This design was run with a modified .lib file in place of the original IHP SG13G2 PDK's. Gate delays, capacitances and power were changed (see the excerpt below), so these are not the results of the original IHP SG13G2. The PDK's .lef, .gds and wire RC files are unchanged.

## src/rtl/jk_pkg.sv

```systemverilog
// Shared definitions for the JK command arbiter: op codes, FSM encoding and
// the default command-count width.
package jk_pkg;

   localparam int CNT_W_DEF = 4;

   typedef enum logic [1:0] {
      OP_HOLD   = 2'b00,
      OP_RESET  = 2'b01,
      OP_SET    = 2'b10,
      OP_TOGGLE = 2'b11
   } op_e;

   typedef enum logic [1:0] {
      ST_IDLE = 2'b00,
      ST_EXEC = 2'b01,
      ST_DONE = 2'b10
   } state_e;

endpackage

```

## src/rtl/jk_cell.sv

```systemverilog
// JK storage element: standard JK next-state on every rising edge,
// cleared by the asynchronous active-low reset.
module jk_cell (
   input  logic clk,
   input  logic rst_n,
   input  logic j,
   input  logic k,
   output logic q,
   output logic qn
);

   always_ff @(posedge clk or negedge rst_n) begin
      if (!rst_n) begin
         q <= 1'b0;
      end else begin
         case ({j, k})
            2'b01:   q <= 1'b0;
            2'b10:   q <= 1'b1;
            2'b11:   q <= ~q;
            default: q <= q;
         endcase
      end
   end

   assign qn = ~q;

endmodule

```

## src/rtl/jk_cmd_arbiter.sv

```systemverilog
// Two-requester round-robin arbiter that executes timed JK operations:
// each accepted command drives j/k for cnt cycles, then pulses done.
module jk_cmd_arbiter
   import jk_pkg::*;
#(
   parameter int CNT_W = CNT_W_DEF
) (
   input  logic             i_clk,
   input  logic             i_rst_n,
   input  logic             i_req0_valid,
   output logic             o_req0_ready,
   input  logic [1:0]       i_req0_op,
   input  logic [CNT_W-1:0] i_req0_cnt,
   input  logic             i_req1_valid,
   output logic             o_req1_ready,
   input  logic [1:0]       i_req1_op,
   input  logic [CNT_W-1:0] i_req1_cnt,
   output logic             o_j,
   output logic             o_k,
   output logic             o_q,
   output logic             o_qn,
   output logic             o_busy,
   output logic             o_grant,
   output logic             o_done
);

   state_e           state_reg, state_next;
   op_e              op_reg;
   logic [CNT_W-1:0] cnt_reg;
   logic             grant_reg;
   logic             prio_reg;

   logic             winner;
   logic             accept;
   logic [1:0]       win_op;
   logic [CNT_W-1:0] win_cnt;

   // prio_reg names the requester that wins a tie; a lone requester always wins.
   always_comb begin
      winner = prio_reg;
      if (i_req0_valid && !i_req1_valid) begin
         winner = 1'b0;
      end else if (!i_req0_valid && i_req1_valid) begin
         winner = 1'b1;
      end
      accept  = (state_reg == ST_IDLE) && i_rst_n && (i_req0_valid || i_req1_valid);
      win_op  = winner ? i_req1_op  : i_req0_op;
      win_cnt = winner ? i_req1_cnt : i_req0_cnt;
   end

   assign o_req0_ready = accept && !winner;
   assign o_req1_ready = accept && winner;
   assign o_grant      = grant_reg;

   always_ff @(posedge i_clk or negedge i_rst_n) begin
      if (!i_rst_n) begin
         op_reg    <= OP_HOLD;
         cnt_reg   <= '0;
         grant_reg <= 1'b0;
         prio_reg  <= 1'b0;
      end else if (accept) begin
         op_reg    <= op_e'(win_op);
         cnt_reg   <= (win_cnt == '0) ? CNT_W'(1) : win_cnt;
         grant_reg <= winner;
         prio_reg  <= ~winner;
      end else if (state_reg == ST_EXEC) begin
         cnt_reg <= cnt_reg - CNT_W'(1);
      end
   end

   always_ff @(posedge i_clk or negedge i_rst_n) begin
      if (!i_rst_n) begin
         state_reg <= ST_IDLE;
      end else begin
         state_reg <= state_next;
      end
   end

   always_comb begin
      state_next = state_reg;
      case (state_reg)
         ST_IDLE: if (accept) state_next = ST_EXEC;
         ST_EXEC: if (cnt_reg == CNT_W'(1)) state_next = ST_DONE;
         ST_DONE: state_next = ST_IDLE;
         default: state_next = ST_IDLE;
      endcase
   end

   always_comb begin
      o_j    = 1'b0;
      o_k    = 1'b0;
      o_busy = 1'b0;
      o_done = 1'b0;
      case (state_reg)
         ST_EXEC: begin
            {o_j, o_k} = op_reg;
            o_busy     = 1'b1;
         end
         ST_DONE: begin
            o_busy = 1'b1;
            o_done = 1'b1;
         end
         default: ;
      endcase
   end

   jk_cell u_cell (
      .clk   (i_clk),
      .rst_n (i_rst_n),
      .j     (o_j),
      .k     (o_k),
      .q     (o_q),
      .qn    (o_qn)
   );

endmodule

```

## config.mk

```make
export PLATFORM = ihp-sg13g2
export DESIGN_NAME = jk_cmd_arbiter
export DESIGN_NICKNAME = d
export VERILOG_FILES = /design/src/rtl/jk_pkg.sv /design/src/rtl/jk_cell.sv /design/src/rtl/jk_cmd_arbiter.sv
export SDC_FILE = /design/constraint.sdc
export NUM_CORES = 1
export LEC_CHECK = 0
export ABC_CLOCK_PERIOD_IN_PS = 800
export CELL_PAD_IN_SITES_DETAIL_PLACEMENT = 1
export CELL_PAD_IN_SITES_GLOBAL_PLACEMENT = 2
export CORE_AREA = 24 24 87 90
export DETAILED_ROUTE_END_ITERATION = 7
export DIE_AREA = 0 0 111 114
export DONT_BUFFER_PORTS = 1
export GPL_ROUTABILITY_DRIVEN = 0
export GPL_TIMING_DRIVEN = 0
export LIB_FILES = /design/modified/sg13g2_stdcell_typ_1p20V_25C.lib
export MAX_ROUTING_LAYER = Metal4
export PLACE_DENSITY_LB_ADDON = 0.1
export SKIP_CTS_REPAIR_TIMING = 1
export SLEW_MARGIN = 30
export SYNTH_ARGS = -nofsm -noshare
export SYNTH_HDL_FRONTEND = slang
export SYNTH_SLANG_ARGS = --single-unit
```

## constraint.sdc

```tcl
create_clock -name i_clk -period 0.8 [get_ports i_clk]
set_input_delay 0.08 -clock i_clk [delete_from_list [all_inputs] [get_ports i_clk]]
set_output_delay 0.08 -clock i_clk [all_outputs]
set_load 0.01 [all_outputs]
```

## ihp-sg13g2_excerpts/config.mk

```make
# Excerpt of ihp-sg13g2/config.mk
# The design's config.mk overrides what is set with ?=.
export DONT_USE_CELLS += \
sg13g2_lgcp_1 \
sg13g2_sighold \
sg13g2_slgcp_1 \
sg13g2_dfrbp_2
export IO_PLACER_V ?= Metal2
export IO_PLACER_H ?= Metal3
export CORE_MARGIN ?= 17.5
export PLACE_DENSITY ?= 0.65
export MIN_ROUTING_LAYER    ?= Metal2
export MAX_ROUTING_LAYER    ?= Metal5
```

## ihp-sg13g2_excerpts/tech.lef

```lef
# Excerpt of ihp-sg13g2/lef/sg13g2_tech.lef
LAYER Metal2
  TYPE ROUTING ;
  DIRECTION VERTICAL ;
  PITCH 0.48 ;
  WIDTH 0.20 ;
END Metal2
LAYER Metal3
  TYPE ROUTING ;
  DIRECTION HORIZONTAL ;
  PITCH 0.42 ;
  WIDTH 0.20 ;
END Metal3
LAYER Metal4
  TYPE ROUTING ;
  DIRECTION VERTICAL ;
  PITCH 0.48 ;
  WIDTH 0.20 ;
END Metal4
LAYER Metal5
  TYPE ROUTING ;
  DIRECTION HORIZONTAL ;
  PITCH 0.42 ;
  WIDTH 0.20 ;
END Metal5
# Excerpt of ihp-sg13g2/lef/sg13g2_stdcell.lef
SITE CoreSite
  CLASS CORE ;
  SIZE 0.48 BY 3.78 ;
END CoreSite
```

## ihp-sg13g2_excerpts/setRC.tcl

```tcl
# Excerpt of ihp-sg13g2/setRC.tcl
# kohm/um and pF/um, for estimates until the routed wires are extracted.
set_layer_rc -layer Metal2 -resistance 2.53519E-03 -capacitance 1.69121E-04
set_layer_rc -layer Metal3 -resistance 1.54329E-03 -capacitance 1.82832E-04
set_layer_rc -layer Metal4 -resistance 6.31424E-04 -capacitance 1.66454E-04
set_layer_rc -layer Metal5 -resistance 6.84051E-04 -capacitance 8.57431E-05
set_wire_rc -signal -resistance 2.07259E-03 -capacitance 1.73072E-04
set_wire_rc -clock -resistance 2.48603E-03 -capacitance 1.44812E-04
```

## ihp-sg13g2_excerpts/modified/cells.lib

```liberty
/* Modified .lib (not the original IHP SG13G2 values) */
/* An excerpt, not the whole library; the values are the modified ones that the flow read. Cells:
   for some kinds of gate, the type with the most total area after synthesis of run 1. It also
   covers part of the worst setup path after synthesis of run 1. Delay tables are given for some
   arcs of that path, cut to the rows and columns near its slews and loads. Of an arc's conditions,
   only those that set its delay on the path are kept. Further tables are examples, with their first
   few index points only. Everything else is left out. */
/* /design/modified/sg13g2_stdcell_typ_1p20V_25C.lib (modified) */
library (sg13g2_stdcell_typ_1p20V_25C) {
  delay_model : table_lookup;
  capacitive_load_unit (1,pf);
  leakage_power_unit : "1pW";
  time_unit : "1ns";
  voltage_unit : "1V";
  input_threshold_pct_fall : 50;
  input_threshold_pct_rise : 50;
  nom_voltage : 1.2;
  output_threshold_pct_fall : 50;
  output_threshold_pct_rise : 50;
  slew_lower_threshold_pct_fall : 20;
  slew_lower_threshold_pct_rise : 20;
  slew_upper_threshold_pct_fall : 80;
  slew_upper_threshold_pct_rise : 80;
  power_lut_template (POWER_7x7ds1) {
    variable_1 : input_transition_time;
    variable_2 : total_output_net_capacitance;
  }
  lu_table_template (TIMING_DELAY_7x7ds1) {
    variable_1 : input_net_transition;
    variable_2 : total_output_net_capacitance;
  }
  power_lut_template (passive_POWER_7x1ds1) {
    variable_1 : input_transition_time;
  }
  cell (sg13g2_a21o_1) {
    area : 12.7008;
    cell_leakage_power : 278.601;
    pin (X) {
      direction : "output";
      function : "((A1*A2)+B1)";
    }
    pin (A1) {
      direction : "input";
      capacitance : 0.00239147;
      rise_capacitance : 0.00238478;
      fall_capacitance : 0.00239817;
    }
    pin (A2) {
      direction : "input";
      capacitance : 0.00247046;
      rise_capacitance : 0.00250922;
      fall_capacitance : 0.00243169;
    }
    pin (B1) {
      direction : "input";
      capacitance : 0.00231583;
      rise_capacitance : 0.00237244;
      fall_capacitance : 0.00225923;
    }
  }
  cell (sg13g2_a221oi_1) {
    area : 14.5152;
    pin (Y) {
      direction : "output";
      function : "!((A1*A2)+(B1*B2)+C1)";
      timing () {
        related_pin : "A2";
        timing_sense : negative_unate;
        timing_type : combinational;
        when : "(A1 * B1 * !B2 * !C1)";
        cell_rise (TIMING_DELAY_7x7ds1) {
          index_1 ("0.0186, 0.0966");
          index_2 ("0.001, 0.0234");
          values ( \
            "0.100828, 0.270537", \
            "0.126555, 0.297333" \
          );
        }
      }
    }
    pin (A1) {
      direction : "input";
      capacitance : 0.00261056;
      rise_capacitance : 0.0025883;
      fall_capacitance : 0.00263283;
    }
    pin (A2) {
      direction : "input";
      capacitance : 0.00264217;
      rise_capacitance : 0.00268467;
      fall_capacitance : 0.00259969;
    }
    pin (B1) {
      direction : "input";
      capacitance : 0.00257359;
      rise_capacitance : 0.00256626;
      fall_capacitance : 0.00258091;
    }
    pin (B2) {
      direction : "input";
      capacitance : 0.00265812;
      rise_capacitance : 0.00271502;
      fall_capacitance : 0.00260123;
    }
    pin (C1) {
      direction : "input";
      capacitance : 0.00251319;
      rise_capacitance : 0.00258137;
      fall_capacitance : 0.00244502;
    }
  }
  cell (sg13g2_and2_1) {
    area : 9.072;
    cell_leakage_power : 261.459;
    pin (X) {
      direction : "output";
      function : "(A*B)";
      timing () {
        related_pin : "A";
        timing_sense : positive_unate;
        timing_type : combinational;
        cell_rise (TIMING_DELAY_7x7ds1) {
          index_1 ("0.0186, 0.0966, 0.174");
          index_2 ("0.001, 0.0234, 0.039");
          values ( \
            "0.0629826, 0.128328, 0.169846", \
            "0.0935628, 0.159833, 0.201278", \
            "0.11363, 0.180685, 0.222346" \
          );
        }
      }
    }
    pin (A) {
      direction : "input";
      capacitance : 0.00264426;
      rise_capacitance : 0.00264614;
      fall_capacitance : 0.00264237;
    }
    pin (B) {
      direction : "input";
      capacitance : 0.00263756;
      rise_capacitance : 0.00269308;
      fall_capacitance : 0.00258205;
    }
  }
  cell (sg13g2_buf_4) {
    area : 14.5152;
    cell_leakage_power : 340.728;
    pin (X) {
      direction : "output";
      function : "A";
      timing () {
        related_pin : "A";
        timing_sense : positive_unate;
        timing_type : combinational;
        cell_rise (TIMING_DELAY_7x7ds1) {
          index_1 ("0.0186, 0.0966, 0.174");
          index_2 ("0.001, 0.0936, 0.156");
          values ( \
            "0.0644851, 0.13329, 0.17335", \
            "0.102431, 0.172312, 0.212164", \
            "0.129283, 0.201414, 0.241112" \
          );
        }
      }
    }
    pin (A) {
      direction : "input";
      capacitance : 0.00381321;
      rise_capacitance : 0.00397498;
      fall_capacitance : 0.00365146;
    }
  }
  cell (sg13g2_dfrbpq_1) {
    area : 48.9888;
    cell_leakage_power : 786.195;
    pin (Q) {
      direction : "output";
      function : "IQ";
      timing () {
        related_pin : "CLK";
        timing_sense : non_unate;
        timing_type : rising_edge;
        cell_rise (TIMING_DELAY_7x7ds1) {
          index_1 ("0.0186, 0.0966");
          index_2 ("0.001, 0.0234, 0.039");
          values ( \
            "0.0890978, 0.126287, 0.150977", \
            "0.110513, 0.14803, 0.172786" \
          );
        }
      }
    }
    pin (CLK) {
      direction : "input";
      capacitance : 0.00243732;
      rise_capacitance : 0.00261303;
      fall_capacitance : 0.00223232;
      internal_power () {
        rise_power (passive_POWER_7x1ds1) {
          index_1 ("0.0186, 0.0966, 0.174");
          values ( \
            "0.0086165, 0.00831519, 0.00833578" \
          );
        }
      }
    }
    pin (D) {
      direction : "input";
      capacitance : 0.00124927;
      rise_capacitance : 0.00124039;
      fall_capacitance : 0.00125815;
    }
    pin (RESET_B) {
      direction : "input";
      capacitance : 0.00447626;
      rise_capacitance : 0.004485;
      fall_capacitance : 0.00446897;
    }
    ff (IQ,IQN) {
      clear : "RESET_B'";
      clocked_on : "CLK";
      next_state : "D";
    }
  }
  cell (sg13g2_inv_1) {
    area : 5.4432;
    cell_leakage_power : 122.226;
    pin (Y) {
      direction : "output";
      function : "!(A)";
      timing () {
        related_pin : "A";
        timing_sense : negative_unate;
        timing_type : combinational;
        cell_rise (TIMING_DELAY_7x7ds1) {
          index_1 ("0.0186, 0.0966");
          index_2 ("0.001, 0.0234, 0.039");
          values ( \
            "0.0183026, 0.0755582, 0.114042", \
            "0.0354517, 0.113367, 0.153384" \
          );
        }
      }
    }
    pin (A) {
      direction : "input";
      capacitance : 0.00312552;
      rise_capacitance : 0.00318193;
      fall_capacitance : 0.00306912;
    }
  }
  cell (sg13g2_mux2_1) {
    area : 18.144;
    cell_leakage_power : 270.973;
    pin (X) {
      direction : "output";
      function : "(!S*A0)+(S*A1)";
      timing () {
        related_pin : "S";
        timing_sense : negative_unate;
        timing_type : combinational;
        when : "(A0 * !A1)";
        cell_fall (TIMING_DELAY_7x7ds1) {
          index_1 ("0.0186, 0.0966");
          index_2 ("0.001, 0.0234, 0.039");
          values ( \
            "0.11643, 0.171935, 0.202281", \
            "0.144473, 0.199917, 0.230367" \
          );
        }
      }
      internal_power () {
        related_pin : "S";
        rise_power (POWER_7x7ds1) {
          index_1 ("0.0186, 0.0966, 0.174");
          index_2 ("0.001, 0.0234, 0.039");
          values ( \
            "0.00626297, 0.00652559, 0.00654456", \
            "0.00619995, 0.00644924, 0.00648954", \
            "0.00617842, 0.00637886, 0.00642137" \
          );
        }
      }
    }
    pin (A0) {
      direction : "input";
      capacitance : 0.00275274;
      rise_capacitance : 0.00279478;
      fall_capacitance : 0.0027107;
    }
    pin (A1) {
      direction : "input";
      capacitance : 0.00285576;
      rise_capacitance : 0.00289763;
      fall_capacitance : 0.0028139;
    }
    pin (S) {
      direction : "input";
      capacitance : 0.00499981;
      rise_capacitance : 0.00504562;
      fall_capacitance : 0.00495399;
    }
  }
  cell (sg13g2_nand2_1) {
    area : 7.2576;
    cell_leakage_power : 146.242;
    pin (Y) {
      direction : "output";
      function : "!(A*B)";
      timing () {
        related_pin : "B";
        timing_sense : negative_unate;
        timing_type : combinational;
        cell_fall (TIMING_DELAY_7x7ds1) {
          index_1 ("0.0186, 0.0966");
          index_2 ("0.001, 0.0234");
          values ( \
            "0.0283993, 0.103822", \
            "0.0483525, 0.133699" \
          );
        }
      }
    }
    pin (A) {
      direction : "input";
      capacitance : 0.00245304;
      rise_capacitance : 0.00248849;
      fall_capacitance : 0.00241759;
    }
    pin (B) {
      direction : "input";
      capacitance : 0.0025314;
      rise_capacitance : 0.00263163;
      fall_capacitance : 0.00243117;
    }
  }
  cell (sg13g2_nor3_1) {
    area : 9.072;
    cell_leakage_power : 124.56;
    pin (Y) {
      direction : "output";
      function : "!(A+B+C)";
      timing () {
        related_pin : "A";
        timing_sense : negative_unate;
        timing_type : combinational;
        cell_rise (TIMING_DELAY_7x7ds1) {
          index_1 ("0.0186, 0.0966, 0.174");
          index_2 ("0.001, 0.0234");
          values ( \
            "0.0445246, 0.159849", \
            "0.0593572, 0.175731", \
            "0.0683652, 0.188316" \
          );
        }
      }
    }
    pin (A) {
      direction : "input";
      capacitance : 0.00334219;
      rise_capacitance : 0.00329684;
      fall_capacitance : 0.00338752;
    }
    pin (B) {
      direction : "input";
      capacitance : 0.00335471;
      rise_capacitance : 0.00334404;
      fall_capacitance : 0.00336539;
    }
    pin (C) {
      direction : "input";
      capacitance : 0.00321762;
      rise_capacitance : 0.00330356;
      fall_capacitance : 0.00313169;
    }
  }
  cell (sg13g2_o21ai_1) {
    area : 9.072;
    cell_leakage_power : 127.906;
    pin (Y) {
      direction : "output";
      function : "!((A1+A2)*B1)";
      timing () {
        related_pin : "B1";
        timing_sense : negative_unate;
        timing_type : combinational;
        when : "(!A1 * A2)";
        cell_fall (TIMING_DELAY_7x7ds1) {
          index_1 ("0.0186, 0.0966, 0.174, 0.3294");
          index_2 ("0.001, 0.0234, 0.039");
          values ( \
            "0.0183195, 0.0752526, 0.113811", \
            "0.0307912, 0.098943, 0.138082", \
            "0.0374139, 0.119195, 0.160988", \
            "0.0458871, 0.150424, 0.199365" \
          );
        }
      }
      internal_power () {
        related_pin : "B1";
        rise_power (POWER_7x7ds1) {
          index_1 ("0.0186, 0.0966");
          index_2 ("0.001, 0.0234");
          values ( \
            "0.00138091, 0.00179967", \
            "0.00125586, 0.00160722" \
          );
        }
      }
    }
    pin (A1) {
      direction : "input";
      capacitance : 0.00397843;
      rise_capacitance : 0.00408773;
      fall_capacitance : 0.00386913;
    }
    pin (A2) {
      direction : "input";
      capacitance : 0.00394191;
      rise_capacitance : 0.0041625;
      fall_capacitance : 0.00372132;
    }
    pin (B1) {
      direction : "input";
      capacitance : 0.00378736;
      rise_capacitance : 0.00389355;
      fall_capacitance : 0.00368118;
    }
  }
  cell (sg13g2_or3_1) {
    area : 12.7008;
    cell_leakage_power : 167.035;
    pin (X) {
      direction : "output";
      function : "(A+B+C)";
      timing () {
        related_pin : "A";
        timing_sense : positive_unate;
        timing_type : combinational;
        cell_rise (TIMING_DELAY_7x7ds1) {
          index_1 ("0.0186, 0.0966");
          index_2 ("0.001, 0.0234, 0.039");
          values ( \
            "0.0387338, 0.0793182, 0.105544", \
            "0.0632652, 0.104086, 0.130288" \
          );
        }
      }
    }
    pin (A) {
      direction : "input";
      capacitance : 0.00225698;
      rise_capacitance : 0.00226618;
      fall_capacitance : 0.00224778;
    }
    pin (B) {
      direction : "input";
      capacitance : 0.00219904;
      rise_capacitance : 0.00223101;
      fall_capacitance : 0.00216707;
    }
    pin (C) {
      direction : "input";
      capacitance : 0.00209068;
      rise_capacitance : 0.00217447;
      fall_capacitance : 0.0020069;
    }
  }
}
```

(results with the modified .lib)
### Word-level counts from Yosys, hierarchy flattened

Cells that the tools add are included.

| operators by class | value |
|---|---|
| reductions and logical operators | 16 |
| multiplexer cells | 15 |
| bitwise operators | 2 |
| $add $sub $neg | 1 |
| eq/ne operators | 8 |

Operators with widths:

| operator | number |
|---|---|
| 4-bit 2-to-1 mux | 4 |
| 2-bit equality test (second input constant) | 3 |
| 1-bit logical AND | 6 |
| 1-bit 2-to-1 mux | 6 |
| 2-bit 2-to-1 mux | 3 |
| 2-bit by 1-bit equality test with 1-bit output (second input constant) | 2 |
| 4-bit by 1-bit equality test with 1-bit output (second input constant) | 1 |
| 4-bit logical NOT | 1 |
| 2-bit one-hot mux with 2 select lines | 1 |
| 4-bit by 1-bit subtractor with 4-bit output (second input constant) | 1 |
| 1-bit logical NOT | 3 |
| 1-bit one-hot mux with 3 select lines | 1 |
| 3-bit nonzero test | 1 |
| 2-bit logical NOT | 1 |
| 2-bit by 1-bit != test with 1-bit output (second input constant) | 1 |
| 2-bit != test (second input constant) | 1 |
| 1-bit inverter | 2 |
| 2-bit AND reduction | 1 |
| 2-bit nonzero test | 1 |
| 2-bit OR reduction | 1 |
| 1-bit logical OR | 1 |

| storage, ports and cells | value |
|---|---|
| output and inout port bits | 9 |
| input bits | 16 |
| logic and storage cells | 48 |
| register bits | 11 |

### Longest topological paths before layout

Gate-level depths: netlist of run 1.

| depth | value |
|---|---|
| depth in word-level cells | 8 |
| gate-level depth with buffers | 6 |
| depth with buffers taken out | 5 |

### Hierarchy

Synthesis of run 1 repeated with hierarchy kept, for this count alone.

| second synthesis, totals | value |
|---|---|
| cells, all modules | 66 |
| area total of the unflattened synthesis | 1135.8 µm² |

By module, submodules not included:

| module | cells an instance | instances | area an instance (µm²) | sequential area each (µm²) |
|---|---|---|---|---|
| jk_cmd_arbiter | 62 | 1 | 1061.4 | 489.9 |
| jk_cell | 4 | 1 | 74.4 | 49.0 |

### Worst setup path before layout of run 1

No wires, ideal clock.

| timing path | value |
|---|---|
| path type | reg2reg |
| from | reg prio_reg |
| to | reg cnt_reg[0] |
| path buffers | 1 |
| clock period less this slack | 0.633 ns |
| setup slack | 0.167 ns |
| setup time | 0.067 ns |
| cell stages (with the launch flop) | 7 |
| arrival time | 0.565 ns |
| cells stage by stage | dfrbpq_1 > nand2_1 > o21ai_1 > buf_4 > mux2_1 > a221oi_1 > o21ai_1 |

| between the ends | value |
|---|---|
| cells in the longest elaborated chain, start to end | 6 |

RTL lines:

| what | RTL line | RTL |
|---|---|---|
| from (decl) | jk_cmd_arbiter.sv:31 | `logic prio_reg;` |
| from (signal assigned) | jk_cmd_arbiter.sv:65 | `prio_reg <= ~winner;` |
| 1-bit 2-to-1 mux (*) | jk_cmd_arbiter.sv:43 | `end else if (!i_req0_valid && i_req1_valid) begin` |
| 1-bit 2-to-1 mux (*) | jk_cmd_arbiter.sv:41 | `if (i_req0_valid && !i_req1_valid) begin` |
| 4-bit 2-to-1 mux (*) | jk_cmd_arbiter.sv:48 | `win_cnt = winner ? i_req1_cnt : i_req0_cnt;` |
| 4-bit logical NOT | jk_cmd_arbiter.sv:63 | `cnt_reg <= (win_cnt == '0) ? CNT_W'(1) : win_cnt;` |
| 4-bit 2-to-1 mux (*) | jk_cmd_arbiter.sv:63 |  |
| 4-bit 2-to-1 mux (*) | jk_cmd_arbiter.sv:61 | `end else if (accept) begin` |
| to (signal assigned) | jk_cmd_arbiter.sv:63 |  |
| to (signal assigned) | jk_cmd_arbiter.sv:67 | `cnt_reg <= cnt_reg - CNT_W'(1);` |
| to (decl) | jk_cmd_arbiter.sv:29 | `logic [CNT_W-1:0] cnt_reg;` |

Every way passes the cells marked *; elsewhere a longest branch is shown, timed or not.
A chain may end at the register's enable or synchronous reset.

### Worst setup path after layout of run 1

| timing path | value |
|---|---|
| from | reg prio_reg |
| to | reg cnt_reg[2] |

The elaborated chain is that of the path after synthesis.

### Cells and area after synthesis of run 1, for the excerpt's cell types

Cells by type:

| cell type | number | area (µm²) |
|---|---|---|
| dfrbpq_1 | 11 | 538.9 |
| mux2_1 | 9 | 163.3 |
| o21ai_1 | 6 | 54.4 |
| a21o_1 | 4 | 50.8 |
| a221oi_1 | 3 | 43.5 |
| and2_1 | 4 | 36.3 |
| nor3_1 | 4 | 36.3 |
| nand2_1 | 4 | 29.0 |
| inv_1 | 5 | 27.2 |
| buf_4 | 1 | 14.5 |
| or3_1 | 1 | 12.7 |
| other types (9) | 15 | 134.2 |
| total | 67 | 1141.2 |

### Slew, load and delay along the worst setup path after synthesis of run 1

No wires, ideal clock.

| launch | value |
|---|---|
| path type | reg2reg |
| clock arrival at the launching flip-flop | 0.0000 ns |

Arcs:

| cell type | pins | edge in and out | slew at the input (ns) | load capacitance (pF) | cell delay (ns) |
|---|---|---|---|---|---|
| dfrbpq_1 | CLK -> Q | rise -> rise | 0.0000 | 0.0114 | 0.1012 |
| nand2_1 | B -> Y | rise -> fall | 0.0325 | 0.0037 | 0.0412 |
| o21ai_1 | B1 -> Y | fall -> rise | 0.0279 | 0.0040 | 0.0238 |
| buf_4 | A -> X | rise -> rise | 0.0448 | 0.0422 | 0.1080 |
| mux2_1 | S -> X | rise -> fall | 0.0536 | 0.0026 | 0.1330 |
| a221oi_1 | A2 -> Y | fall -> rise | 0.0283 | 0.0039 | 0.1260 |
| o21ai_1 | B1 -> Y | rise -> fall | 0.1012 | 0.0013 | 0.0320 |

| end of the path | value |
|---|---|
| arrival time | 0.5651 ns |
| required time | 0.7325 ns |
| setup slack | 0.1674 ns |

(results with the modified .lib)
==> results of run 1 <==
## synth_stat cells
master / number / area [um^2]
buf_4: 1 / 14.5
a21oi_1: 1 / 9.07
or2_1: 1 / 9.07
nor2_1: 4 / 29.0
buf_1: 1 / 7.26
a22oi_1: 1 / 10.8
a221oi_1: 3 / 43.5
o21ai_1: 6 / 54.4
dfrbpq_1: 11 / 539
mux2_1: 9 / 163
nand2_1: 4 / 29.0
nor4_1: 2 / 21.8
nand2b_1: 2 / 18.1
nor3_1: 4 / 36.3
a21o_1: 4 / 50.8
inv_1: 5 / 27.2
nor2_2: 1 / 10.9
or3_1: 1 / 12.7
and2_1: 4 / 36.3
nor2b_1: 2 / 18.1
## area by class of cell
cell class | count | area [um^2]
Buffer | 2 | 21.8
Sequential cell | 11 | 539
Fill cell | 273 | 2580
Multi-Input combinational cell | 49 | 561
Timing Repair Buffer | 2 | 39.9
Inverter | 5 | 27.2
Clock buffer | 4 | 36.3
## cell families after synthesis
| kind of cell | after synthesis | share of synthesized area [%] |
|---|---|---|
| and+or+nand+nor | 25 | 19.4 |
| AOI/OAI and AO/OA | 15 | 14.8 |
| DFF | 11 | 47.2 |
| muxes | 9 | 14.3 |
| buffers and inverters | 7 | 4.29 |
## metrics by stage
step	utilization, %	setup slack [ns]	TNS (ns)
floorplan	-	0.167	0
global placement	30.0	0.103	0
detailed placement	30.2	-0.0656	-0.149
CTS	31.2	-0.0715	-0.234
global route	32.2	0.0133	0
finish	32.2	0.0723	0
## path summary, 6_finish.rpt
| kind | from | to | slack (ns) | depth (start not counted) |
|---|---|---|---|---|
| worst max-delay path | prio_reg$_DFFE_PN0P_ | cnt_reg[2]$_DFFE_PN0P_ | 0.07 | 7 |
| worst min register to register | op_reg[1]$_DFFE_PN0P_ | op_reg[1]$_DFFE_PN0P_ | 0.21 | 1 |
| worst max register to register | prio_reg$_DFFE_PN0P_ | cnt_reg[2]$_DFFE_PN0P_ | 0.07 | 7 |
| worst min-delay path | i_req0_cnt[2] | cnt_reg[0]$_DFFE_PN0P_ | 0.03 | 3 |
| max in group asynchronous | i_rst_n | op_reg[0]$_DFFE_PN0P_ | 0.25 | 1 |
| min in group asynchronous | i_rst_n | cnt_reg[1]$_DFFE_PN0P_ | 0.53 | 1 |
## routing by layer
layer   up-vias  part of all wire (%)
Metal5        -                     0
Metal4        0                  0.20
Metal2      224                    48
Metal3        4                    51
Metal1      257                     -
## critical path, cell delays in order (launching register included)
cell      delay (ns)
dfrbpq_1        0.12
nand2_1         0.05
o21ai_1         0.03
buf_4           0.10
buf_8           0.07
mux2_1          0.13
a221oi_1        0.13
inv_1           0.04
## power groups by stage
| stage | Combinational [mW] | Sequential [mW] | Clock, mW |
|---|---|---|---|
| 2_1_floorplan | 0.534 | 1.00 | 0 |
| 3_3_place_gp | 0.644 | 1.06 | 0 |
| 3_5_place_dp | 0.651 | 1.06 | 0 |
| 4_1_cts | 0.656 | 1.05 | 0.203 |
| 5_1_grt | 0.762 | 1.08 | 0.229 |
| 6_report | 0.668 | 1.05 | 0.193 |
==> results.toml, run 1 <==
[timing]
skew_ns = 0.00394
hold_viol_final = 0
post-route-period-util_pct = 91.0
worst_pin_slew_ns = 0.276
fin_crit_ns = 0.728
fin_hold_ws_ns = 0.0267
setup_violations = 0
rsz0062_at_grt = "no"
relSlewSlack_pct = 89.0
drv_slew = 0
drv_fanout = 1
fmax_mhz = 1370

[global_routing]
grt_max_degree = 13
antenna_found_initial = 0
gr-usage-metal3_pct = 5.06
busiest_layer = "Metal2"
grt_pass1_wl_um = 3740
grt_usage_pct = 4.03
metal4_usage_pct = 0
grt_pass1_vias = 532
metal2_usage_pct = 6.67
overflow = 0

[logic_synthesis]
avgSynthCellArea_um2 = 17.0
synth_fp_nets = 83
yosys_register_bits = 11
syn_inst = 67
synthDistinctLibCells = 20
synth_warnings = 1
ys_seq_area_share_pct = 47.2
syn_area_um2 = 1140

[final_layout]
stdcell_area_um2 = 1220
instances_no_fill = 73
drive_gt1_share_pct = 11.0
largest_reg_flops = 4
mostFrequentLayoutCells = "11 x dfrbpq_1, 9 x mux2_1, 6 x o21ai_1, 5 x inv_1"
nets = 90
final_common_cell = "dfrbpq_1"
syn_to_final_growth_pct = 7.31
n_antenna_cell = 0

[floorplanning]
die_area_um2 = 12700
rows = 16
die_h_um = 114
start_util_pct = 30.0
num_io_pins = 25
nWellTaps = 0
die_w_um = 111
core_um2 = 3800

[power]
ir_worst_vdd_mv = 6.09
power.share.switching_pct = 33.2
comb_power_share_pct = 35.0
sequentialPowerShare_pct = 54.9
pwr-share-clk_pct = 10.1
power_switching_mw = 0.633
internal_power_mw = 1.28
power_mw = 1.91
p_leak_nw = 245
pwr_density_cell_nw_per_um2 = 1560

[route]
drc = 0
drtIter0Drc = 29
route.metal4.wl_um = 5
ant_nets = 0
via_count = 485
wl_metal3_um = 1260
wl_per_cell_um = 33.5
drt_wl_total_um = 2450
drt-metal2-wl_um = 1180
dr.pass1.iters = 4
via_per_inst = 6.64

[setup_path]
crit_fanout = 8
crit_path_end_kind = "register"
critPathRequiredTime_ns = 0.89
startpoint_type = "register"
arrival_ns = 0.82
criticalPathCategory = "register to register"

[placement]
io_buffers = 0
dpl_cell_area_um2 = 1150
dp_cells = 68
hpwl_um = 1980

[clock_network]
clock_path_buffers = 2
cts_buffers = 3
cts_tree = "done"
clk_pin_slew_worst_paths_ns = 0.06
ctsRootBufferMaster = "buf_2"
htreeDepth = 1
clk_latency_ns = 0.15
cts_sinks = 11

[flow_run]
cap_violations = 0

[run_status]
violations = "max-fanout violations"
status = "finished, violations left"

[min_path]
hp-class = "primary input to register"
Power figures use the tool's default switching activity.
==> inputs of run 2 (changes only) <==
--- a/config.mk
+++ b/config.mk
@@ -9,6 +9,7 @@
 export CELL_PAD_IN_SITES_DETAIL_PLACEMENT = 1
 export CELL_PAD_IN_SITES_GLOBAL_PLACEMENT = 2
 export CORE_AREA = 24 24 87 90
+export CTS_BUF_LIST = sg13g2_buf_8 sg13g2_buf_16
 export DETAILED_ROUTE_END_ITERATION = 7
 export DIE_AREA = 0 0 111 114
 export DONT_BUFFER_PORTS = 1
@@ -21,4 +22,5 @@
 export SLEW_MARGIN = 30
 export SYNTH_ARGS = -nofsm -noshare
 export SYNTH_HDL_FRONTEND = slang
+export SYNTH_HIERARCHICAL = 1
 export SYNTH_SLANG_ARGS = --single-unit
(results with the modified .lib)
==> results.toml, run 2 <==
[floorplanning]
num_io_pins = 25
die_h_um = 114
rows = 16
nWellTaps = 0
start_util_pct = 29.9
die_area_um2 = 12700
core_um2 = 3800
die_w_um = 111

[logic_synthesis]
synth_top_area_share_pct = 47.4
synth_fp_nets = 82
synthDistinctLibCells = 24
syn_inst = 66
synthTopCellsByArea = "dfrbpq_1 47%, mux2_1 13%, nor2_1 5.1%, and2_1 4.0%, o21ai_1 4.0%"
synth_compound_area_share_pct = 11.8
yosysTopAreaCell = "dfrbpq_1"
synth-xor-area-share_pct = 1.28
synthSimpleGateAreaFrac_pct = 23.2
synth_warnings = 4
synthMostInstantiatedCell = "dfrbpq_1"
synth_flop_cell = "dfrbpq_1"
synth_comb_area_leader = "simple AND/OR/NAND/NOR gates"
synth.area.mux_share_pct = 12.8
synthTopCellsByCount = "11 x dfrbpq_1, 8 x mux2_1, 8 x nor2_1"
syn_area_um2 = 1140
ys_seq_area_share_pct = 47.4
avgSynthCellArea_um2 = 17.2
yosys_register_bits = 11

[global_routing]
grt_pass1_vias = 547
grt_max_degree = 13
grt_usage_pct = 4.04
overflow = 0
grt_pass1_wl_um = 3720
antenna_found_initial = 0

[placement]
io_buffers = 0
hpwl_um = 1960
dp_worst_setup_slack_ns = 0.00330

[timing]
fmax_mhz = 1420
skew_ns = 0.00190
worst_pin_slew_ns = 0.130
relSlewSlack_pct = 94.8
final.setup.tns_ns = 0
hold_viol_final = 0
rsz0062_at_grt = "no"
fin_hold_ws_ns = 0.0213
post-route-period-util_pct = 88.1
drv_fanout = 0
drv_slew = 0
finalWorstSetupSlack_ns = 0.0955
setup_violations = 0
fin_crit_ns = 0.704

[clock_network]
clk_pin_slew_worst_paths_ns = 0.02
clock_path_buffers = 2
htreeDepth = 1
cts_sinks = 11
cts_buffers = 3
ctsRootBufferMaster = "buf_8"
clk_latency_ns = 0.11
cts_tree = "done"

[setup_path]
critPathRequiredTime_ns = 0.72
criticalPathCategory = "register to primary output"
startpoint_type = "register"
arrival_ns = 0.62
crit_fanout = 8
reg2reg_depth = 7
crit_path_end_kind = "primary output"

[final_layout]
fillers = 275
n_antenna_cell = 0
largest_reg_flops = 4
drive_gt1_share_pct = 14.1
final_common_cell = "dfrbpq_1"
mostFrequentLayoutCells = "11 x dfrbpq_1, 8 x nor2_1, 8 x mux2_1, 5 x o21ai_1"
final_util_pct = 32.3
syn_to_final_growth_pct = 8.15
nets = 88

[route]
wl_metal3_um = 1100
drc = 0
drt-metal2-wl_um = 1230
route.metal4.wl_um = 63
ant_nets = 0
wl_per_cell_um = 33.8
drt_wl_total_um = 2400
dr.pass1.iters = 3
via_per_inst = 6.69
drtIter0Drc = 34
via_count = 475

[min_path]
hp-class = "primary input to async pin"

[flow_run]
cap_violations = 0

[power]
pwr_density_cell_nw_per_um2 = 1590
power_mw = 1.95
ir_worst_vdd_mv = 4.86
p_leak_nw = 245

[run_status]
status = "finished clean"
-- run 2: stage by stage --
step / instances / instance area (um^2)
6_report: 71 / 1230
5_1_grt: 71 / 1230
4_1_cts: 71 / 1220
3_5_place_dp: 67 / 1140
3_3_place_gp: 66 / 1140
2_1_floorplan: 66 / 1140
-- run 2: where the power goes --
part | internal (mW) | switching [mW] | total, mW
clock | 0.229 | 0.136 | 0.365
combinational | 0.267 | 0.313 | 0.580
sequential | 0.861 | 0.147 | 1.01
total | 1.36 | 0.596 | 1.95
-- run 2: worst max-delay path, stage by stage, from the launching register on --
cell      delay, ns
dfrbpq_1       0.11
nand2_1        0.05
o21ai_1        0.03
buf_4          0.09
buf_4          0.10
and2_2         0.12
-- run 2: kinds of logic (layout without fill, tap and decap cells) --
family | after synthesis | after routing
buffers and inverters | 5 | 10
DFF | 11 | 11
muxes | 8 | 8
AOI/OAI and AO/OA | 13 | 13
xor gates and xnor gates | 1 | 1
and+or+nand+nor | 28 | 28
-- run 2: final timing paths --
check | startpoint | endpoint | slack (ns)
max in group asynchronous | i_rst_n | op_reg[0]$_DFFE_PN0P_ | 0.76
hold reg to reg | state_reg[0]$_DFFE_PN0P_ | state_reg[0]$_DFFE_PN0P_ | 0.19
setup reg to reg | prio_reg$_DFFE_PN0P_ | cnt_reg[1]$_DFFE_PN0P_ | 0.12
hold / removal | i_rst_n | prio_reg$_DFFE_PN0P_ | 0.02
min in group i_clk | i_req0_cnt[2] | cnt_reg[0]$_DFFE_PN0P_ | 0.07
setup / recovery | prio_reg$_DFFE_PN0P_ | o_req1_ready | 0.1
-- run 2: layout make-up --
type / instances / area, um^2 / area share, %
plain buffers: 2 / 21.8 / 1.77
clock buffers: 3 / 70.8 / 5.76
clock inverters: 1 / 5.44 / 0.443
inverters: 3 / 18.1 / 1.48
multi-input cells: 50 / 559 / 45.5
flip-flops and latches: 11 / 539 / 43.9
repair buffers: 1 / 14.5 / 1.18
-- run 2: metal layers --
layer | track usage [%] | vias up | part of all wire, %
Metal2 | 7.33 | 219 | 51
Metal4 | 0 | 0 | 2.6
Metal3 | 4.60 | 4 | 46
Metal5 | - | - | 0
Metal1 | - | 252 | -
==> inputs of run 3 (changes only) <==
--- a/config.mk
+++ b/config.mk
@@ -7,7 +7,7 @@
 export LEC_CHECK = 0
 export ABC_CLOCK_PERIOD_IN_PS = 800
 export CELL_PAD_IN_SITES_DETAIL_PLACEMENT = 1
-export CELL_PAD_IN_SITES_GLOBAL_PLACEMENT = 2
+export CELL_PAD_IN_SITES_GLOBAL_PLACEMENT = 1
 export CORE_AREA = 24 24 87 90
 export CTS_BUF_LIST = sg13g2_buf_8 sg13g2_buf_16
 export DETAILED_ROUTE_END_ITERATION = 7
(results with the modified .lib)
==> results.toml, run 3 (synthesis gave the netlist of run 2 again) <==
[power]
power_mw = 1.96
ir_worst_vdd_mv = 5.87
pwr_density_cell_nw_per_um2 = 1600
p_leak_nw = 240

[global_routing]
grt_max_degree = 13
grt_usage_pct = 3.92
antenna_found_initial = 0
overflow = 0
grt_pass1_wl_um = 3610
grt_pass1_vias = 506

[timing]
hold_viol_final = 0
skew_ns = 0.000104
drv_fanout = 0
setup_violations = 0
fin_crit_ns = 0.725
relSlewSlack_pct = 94.5
post-route-period-util_pct = 90.6
fmax_mhz = 1380
drv_slew = 0
fin_hold_ws_ns = 0.0226
worst_pin_slew_ns = 0.138
rsz0062_at_grt = "no"

[clock_network]
clk_pin_slew_worst_paths_ns = 0.02
cts_tree = "done"
htreeDepth = 1
cts_buffers = 3
clock_path_buffers = 2
cts_sinks = 11
clk_latency_ns = 0.11
ctsRootBufferMaster = "buf_8"

[final_layout]
drive_gt1_share_pct = 12.7
n_antenna_cell = 0
syn_to_final_growth_pct = 7.51
multi_input_area_um2 = 557
mostFrequentLayoutCells = "11 x dfrbpq_1, 8 x nor2_1, 8 x mux2_1, 5 x o21ai_1, 5 x and2_1"
stdcell_area_um2 = 1220
largest_reg_flops = 4
final-seq-area_um2 = 539
final_common_cell = "dfrbpq_1"
nets = 88
fillers = 292
instances_no_fill = 71

[floorplanning]
nWellTaps = 0
core_um2 = 3800
die_h_um = 114
rows = 16
die_w_um = 111
num_io_pins = 25
die_area_um2 = 12700
start_util_pct = 29.9

[setup_path]
criticalPathCategory = "register to primary output"
startpoint_type = "register"
crit_path_end_kind = "primary output"
cp_slowest_stage_delay_ns = 0.14
reg2reg_depth = 7
cp_slowest_cell = "and2_1"
crit_chain = "nand2_1 > o21ai_1 > buf_4 > buf_2 > and2_1"
arrival_ns = 0.64
critPathRequiredTime_ns = 0.72
crit_fanout = 8

[route]
drtIter0Drc = 16
drt_wl_total_um = 2480
wl_per_cell_um = 34.9
ant_nets = 0
drc = 0
via_count = 476
dr.pass1.iters = 2
via_per_inst = 6.70

[placement]
io_buffers = 0
dp_cells = 67
hpwl_um = 1990
dpl_cell_area_um2 = 1140

[flow_run]
cap_violations = 0

[run_status]
status = "finished clean"

[min_path]
hp-class = "primary input to async pin"
## run 3: cell count changes in the layout (fill, tap and decap cells not counted)
cell,before,now
and2_1,4,5
and2_2,1,0
buf_2,0,1
buf_4,2,1
## run 3: cell type report
class	count	area share, %
Buffer	2	1.78
Clock buffer	3	5.79
Clock inverter	1	0.446
Inverter	3	1.49
Multi-Input combinational cell	50	45.6
Sequential cell	11	44.1
Timing Repair Buffer	1	0.743
## run 3: per-layer routing
| layer | global-route usage (%) | routed length [um] | vias up |
|---|---|---|---|
| Metal2 | 7.21 | 1350 | 225 |
| Metal1 | - | - | 249 |
| Metal5 | - | 0 | - |
| Metal4 | 0 | 12 | 0 |
| Metal3 | 4.38 | 1120 | 2 |
## run 3: path summary, 6_finish.rpt
path / from / end / slack (ns)
hold / removal: i_rst_n / op_reg[1]$_DFFE_PN0P_ / 0.02
setup reg to reg: prio_reg$_DFFE_PN0P_ / cnt_reg[1]$_DFFE_PN0P_ / 0.09
max in group asynchronous: i_rst_n / prio_reg$_DFFE_PN0P_ / 0.77
hold reg to reg: state_reg[0]$_DFFE_PN0P_ / state_reg[0]$_DFFE_PN0P_ / 0.19
min in group i_clk: i_req0_cnt[2] / cnt_reg[0]$_DFFE_PN0P_ / 0.07
setup / recovery: prio_reg$_DFFE_PN0P_ / o_req1_ready / 0.08
## run 3: power by group
group	switching (mW)	total (mW)	internal, mW
Sequential	0.145	1.01	0.861
Clock	0.139	0.369	0.229
Combinational	0.320	0.581	0.261
Total	0.604	1.96	1.35
## run 3: worst max-delay path: cells and delay by family, from the launching register on
family / cells / cell delay, ns
flops: 1 / 0.11
buf+inv: 2 / 0.21
simple gates: 2 / 0.19
compound gates: 1 / 0.03
## run 3: metrics by stage
step	utilization [%]	setup TNS (ns)	worst slack, ns
floorplan	-	0	0.187
global placement	29.9	0	0.112
detailed placement	30.1	0	0.00752
CTS	32.1	-0.0297	-0.0297
global route	32.1	0	0.0164
finish	32.1	0	0.0751
